File: config.mk
export PLATFORM = ihp-sg13g2
export DESIGN_NAME = rotate_right_seq
export DESIGN_NICKNAME = d
export VERILOG_FILES = /design/src/rtl/rotate_pkg.sv /design/src/rtl/rotate_right_seq.sv
export SDC_FILE = /design/constraint.sdc
export NUM_CORES = 1
export LEC_CHECK = 0
export BUFFER_PORTS_ARGS = -buffer_cell sg13g2_buf_2
export CORE_AREA = 18 18 81 84
export DETAILED_ROUTE_END_ITERATION = 10
export DIE_AREA = 0 0 99 102
export MAX_ROUTING_LAYER = Metal4
export PLACE_DENSITY = 0.62
export SLEW_MARGIN = 25
export SYNTH_ARGS = -nofsm -noshare
export SYNTH_HDL_FRONTEND = slang
export SYNTH_SLANG_ARGS = --single-unit
File: constraint.sdc
create_clock -name clk -period 1.9 [get_ports clk]
set_clock_uncertainty 0.15 [all_clocks]
set_input_delay 0.095 -clock clk [delete_from_list [all_inputs] [get_ports clk]]
set_output_delay 0.095 -clock clk [all_outputs]
set_load 0.02 [all_outputs]
File: src/rtl/rotate_pkg.sv
// Shared constants and FSM encoding for the sequential right rotator.
package rotate_pkg;

  localparam int unsigned DEF_WIDTH = 8;
  localparam int unsigned DEF_AMT_W = 3;

  typedef enum logic [1:0] {
    IDLE  = 2'd0,
    SHIFT = 2'd1,
    DONE  = 2'd2
  } state_t;

endpackage

File: src/rtl/rotate_right_seq.sv
// Sequential rotate-right, one bit per cycle; inverse of the left rotator.
// Optional ROTR_SHIFT_MODE_EN adds a mode port selecting logical shift right.
module rotate_right_seq
  import rotate_pkg::*;
#(
  parameter int unsigned WIDTH = DEF_WIDTH,
  parameter int unsigned AMT_W = DEF_AMT_W
) (
  input  logic             clk,
  input  logic             reset,
  input  logic             start,
  input  logic [WIDTH-1:0] data_in,
  input  logic [AMT_W-1:0] amount,
`ifdef ROTR_SHIFT_MODE_EN
  input  logic             mode,
`endif
  output logic [WIDTH-1:0] data_out,
  output logic             busy,
  output logic             done
);

  state_t           state;
  logic [AMT_W-1:0] counter;
  logic             fill_bit;

`ifdef ROTR_SHIFT_MODE_EN
  logic fill_zero;

  always_comb begin
    fill_bit = fill_zero ? 1'b0 : data_out[0];
  end
`else
  always_comb begin
    fill_bit = data_out[0];
  end
`endif

  always_ff @(posedge clk) begin
    if (reset) begin
      state    <= IDLE;
      data_out <= '0;
      counter  <= '0;
      busy     <= 1'b0;
      done     <= 1'b0;
`ifdef ROTR_SHIFT_MODE_EN
      fill_zero <= 1'b0;
`endif
    end else begin
      case (state)
        IDLE: begin
          done <= 1'b0;
          if (start) begin
            data_out <= data_in;
            counter  <= amount;
            busy     <= 1'b1;
`ifdef ROTR_SHIFT_MODE_EN
            fill_zero <= mode;
`endif
            // A zero count skips SHIFT entirely so done follows one cycle later.
            if (amount != '0) begin
              state <= SHIFT;
            end else begin
              state <= DONE;
              done  <= 1'b1;
            end
          end
        end

        SHIFT: begin
          data_out <= {fill_bit, data_out[WIDTH-1:1]};
          counter  <= counter - AMT_W'(1);
          if (counter == AMT_W'(1)) begin
            state <= DONE;
            done  <= 1'b1;
          end
        end

        DONE: begin
          state <= IDLE;
          busy  <= 1'b0;
          done  <= 1'b0;
        end

        default: begin
          state <= IDLE;
          busy  <= 1'b0;
          done  <= 1'b0;
        end
      endcase
    end
  end

endmodule

Word-level counts from Yosys, hierarchy flattened --
Cells that the tools add are included.
Word-level totals: bits in registers 15, input bits 14, output and inout bits 10, logic and storage cells 31
Operators by class: add/sub/neg operators 1, equal/unequal tests 4, mux-type cells 14, bitwise logic cells 1, reduce and logical (&&, ||, !) cells 6
Operators by type and width (number):
- $pmux 8 s2 | 1
- $mux 8 | 1
- $mux 2 | 3
- $pmux 3 s2 | 1
- $reduce_and 2->1 | 3
- $mux 1 | 4
- $ne 2x2->1 const B | 2
- $pmux 1 s2 | 2
- $pmux 2 s2 | 1
- $eq 3x1->1 const B | 1
- $mux 3 | 1
- $reduce_bool 3->1 | 1
- $sub 3x1->3 const B | 1
- $eq 2x1->1 const B | 1
- $logic_not 2->1 | 1
- $reduce_bool 2->1 | 1
- $not 1->1 | 1

Longest topological paths before layout --
depth after elaboration 4, mapped depth 4, mapped depth without buffers 3

Least setup slack after synthesis --
No wires, ideal clock.
path type register to register, from register state[0], to register counter[2], data arrival time 0.616 ns, setup slack 1.000 ns, stages on the path, launching flop included 5, path buffers 1, cell sequence dfrbpq_1 buf_16 nor2b_2 a221oi_1 nor4_2
On the way: cells in the longest elaborated chain, start to end 3, elaborated cells on any way between the ends 6, those cells by class eq/ne (2); mux (1); reduce/logical (3)
Ends and longest elaborated chain:
- start, declared | RTL line rotate_right_seq.sv:22 | state_t state;
- start signal, assigned | RTL line rotate_right_seq.sv:40 | state <= IDLE;
- start signal, assigned | RTL line rotate_right_seq.sv:61 | state <= SHIFT;
- start signal, assigned | RTL line rotate_right_seq.sv:63 | state <= DONE;
- $eq 2x1->1 / $logic_not 2->1 (equally long branches) | RTL line rotate_right_seq.sv:49 | case (state)
- $reduce_bool 2->1 (no line) / $ne 2x2->1 (equally long branches)
- $reduce_and 2->1 (no line)
- end signal, assigned | RTL line rotate_right_seq.sv:54 | counter <= amount;
- end signal, assigned | RTL line rotate_right_seq.sv:71 | counter <= counter - AMT_W'(1);
- end, declared | RTL line rotate_right_seq.sv:23 | logic [AMT_W-1:0] counter;
Parallel ways exist; a longest one is shown, timed or not. A chain may end at the register's enable or synchronous reset.

Final worst setup path --
from register state[0], to register data_out[1]
On the way: cells in the longest elaborated chain, start to end 3, elaborated cells on any way between the ends 6, those cells by class eq/ne (2); mux (1); reduce/logical (3)
Ends and longest elaborated chain:
- $eq 2x1->1 / $logic_not 2->1 (equally long branches) | RTL line rotate_right_seq.sv:49
- $reduce_bool 2->1 (no line) / $ne 2x2->1 (equally long branches)
- $reduce_and 2->1 (no line)
- end signal, assigned | RTL line rotate_right_seq.sv:53 | data_out <= data_in;
- end signal, assigned | RTL line rotate_right_seq.sv:70 | data_out <= {fill_bit, data_out[WIDTH-1:1]};
- end, declared | RTL line rotate_right_seq.sv:17 | output logic [WIDTH-1:0] data_out,
Parallel ways exist; a longest one is shown, timed or not.

==> flow_summary.ini <==
[floorplanning]
die_h_um = 102
row_count = 17
chipWidth_um = 99
core_area_mm2 = 0.004010
nWellTaps = 0
initial_utilization_pct = 40.41
dieArea_mm2 = 0.01010
io_pins = 24

[route]
drtIter0Drc = 52
drc_errors = 0
totalWireLength_um = 2895
vias = 739
ant_nets = 0
via_per_inst = 5.317
dr.pass1.iters = 4
wl_per_cell_um = 20.83

[synth]
synth_most_common_cell = dfrbpq_1
avgSynthCellArea_um2 = 17.42
ys_warn_count = 1
synth_top_area_share_pct = 45.35
synth.ff_latch_count = 15
synth.area.top_cells = dfrbpq_1 (45%), a221oi_1 (9.9%), mux2_1 (6.7%), nor2b_1 (6.2%), inv_1 (4.0%)
synth_flop_cell = dfrbpq_1
synthTopCellsByCount = dfrbpq_1 (15), inv_1 (12), a221oi_1 (11), nor2b_1 (11), mux2_1 (6)
ys_types = 25
syn_area_mm2 = 0.001620
ys_seq_area_share_pct = 45.35
syn_inst = 93
yosysTopAreaCell = dfrbpq_1

[sta]
worst_pin_slew_ns = 0.2250
final-max-slew-violation-count = 0
rsz0062_at_grt = false
period_needed_ns = 1.261
setup_slack_ns = 0.6390
finalHoldViolations = 0
max_freq_ghz = 0.7930
timing.final.crit_share_pct = 66.37
setup_viol = 0
relSlewSlack_pct = 91.03
finalSetupTns_ns = 0
drv_fanout = 0

[clock_tree]
cts_tree = built
htree_levels = 2
clockRootBuffer = buf_2
clock_sinks = 15
clk_pin_slew_ns = 0.05
clk_latency_ns = 0.18
cts_buffers = 5
post_cts_resized = 0
cts_buffer_depth = 2

[global_route]
grtUsageTotal_pct = 5.875
grt-ovfl-total = 0
grt_pass1_wl_um = 4543
grt_start_max_net_pins = 9
antenna_found_initial = 0
grt_pass1_vias = 786

[finish]
multi_input_area_um2 = 684.0
seq_area_um2 = 734.8
antenna_cells = 0
area_delta_synth_final_pct = 20.05
drive_gt1_share_pct = 23.02
final.fill_count = 258
nNetsFinal = 154

[power]
pwr_density_cell_mw_per_mm2 = 379.9
leakagePower_nw = 133.6
total_power_w = 0.0007390
max-vdd-ir-drop_mv = 2.607

[worst_setup_path]
cp.required_ns = 1.79
critPathMaxFanout = 8
critPathSlowestCell = dfrbpq_1
startpoint_type = flop
critical-path-top-cell-by-count = buf_1
crit_arrival_ns = 1.15
critPathKind = flop to flop
end_kind = flop
path_cells = buf_1 -> o21ai_1 -> buf_1 -> a221oi_1
cp_slowest_stage_delay_ns = 0.28

[placement]
place_congestion = 0.5800
dpl_worst_slack_ns = 0.6631
dp_hpwl_um = 2301
portBuffers = 23

[hold_path]
hold_path_class = input pin to flop

[job]
max_cap_viol_count = 0

[outcome]
status = completed
final timing paths:
check	startpoint	endpoint	slack [ns]	depth (start not counted)
setup reg to reg	state[0]	data_out[1]	0.64	4
hold / removal	amount[0]	state[1]	0.01	4
hold reg to reg	busy	busy	0.15	2
setup / recovery	state[0]	data_out[1]	0.64	4
layout by cell type, fill, tap and decap left out, drive strengths merged:
| cell type | Yosys | final |
|---|---|---|
| a21o | 1 | 1 |
| a21oi | 4 | 4 |
| a221oi | 11 | 11 |
| a22oi | 1 | 1 |
| and2 | 1 | 1 |
| and3 | 1 | 1 |
| buf | 6 | 34 |
| dfrbpq | 15 | 15 |
| dlygate4sd3 | 0 | 3 |
| inv | 12 | 13 |
| mux2 | 7 | 7 |
| nand2 | 3 | 3 |
| nand2b | 5 | 5 |
| nand3b | 1 | 1 |
| nor2 | 2 | 2 |
| nor2b | 13 | 13 |
| nor3 | 2 | 2 |
| nor4 | 1 | 1 |
| o21ai | 5 | 5 |
| or2 | 1 | 1 |
| tiehi | 1 | 15 |
flip-flops by register name, indices dropped and copies added (netlist names):
signal / count
busy: 1
state: 2
done: 1
counter: 3
data_out: 8
timing repair:
action	4_1_cts	5_1_grt
endpoints found under the hold margin	5	0
setup buffers	0	0
hold buffers	3	0
power breakdown:
part           switching (W)  internal, W  total, W
Clock              0.0000722    0.0000536  0.000126
Combinational      0.0000660    0.0000659  0.000132
Sequential         0.0000159     0.000465  0.000481
Total               0.000154     0.000585  0.000739
kinds of logic after synthesis:
family / Yosys count / share of synthesized area (%)
other: 1 / 0.4479
buffers and inverters: 18 / 11.98
and+or+nand+nor: 30 / 17.92
muxes: 7 / 7.951
DFF: 15 / 45.35
AOI/OAI and AO/OA: 22 / 16.35
worst max-delay path: cells and delay by family, from the launching register on:
kind	cells	cell delay, ns
AO/OA/AOI/OAI	2	0.34
flip-flops	1	0.28
buffers and inverters	2	0.35
per-stage QoR:
stage	std cells	cell area [µm²]	utilization [%]	hold WS, ns
floorplan	107	1722	-	0.05643
global placement	130	1845	46.02	0.1188
detailed placement	130	1845	46.02	0.1181
CTS	139	1945	48.51	0.001629
global route	139	1945	48.51	0.01197
finish	139	1945	48.51	0.01083
cell type report:
class                      instances  share of cell area [%]
clock inverter                     1                  0.2799
timing repair buffer              32                   15.49
multi-input combinational         59                   35.17
tie                               15                   5.597
clock buffer                       5                   2.332
inverter                          12                   3.358
sequential                        15                   37.78
metal layers:
metal	routed length, µm	vias up	part of all wire, %	GRT usage (%)
Metal5	0	-	0	-
Metal2	1581	312	55	10.39
Metal4	73	0	2.5	0
Metal3	1239	14	43	6.949
Metal1	-	413	-	-
Note: power is estimated with default switching activity, not from simulation.
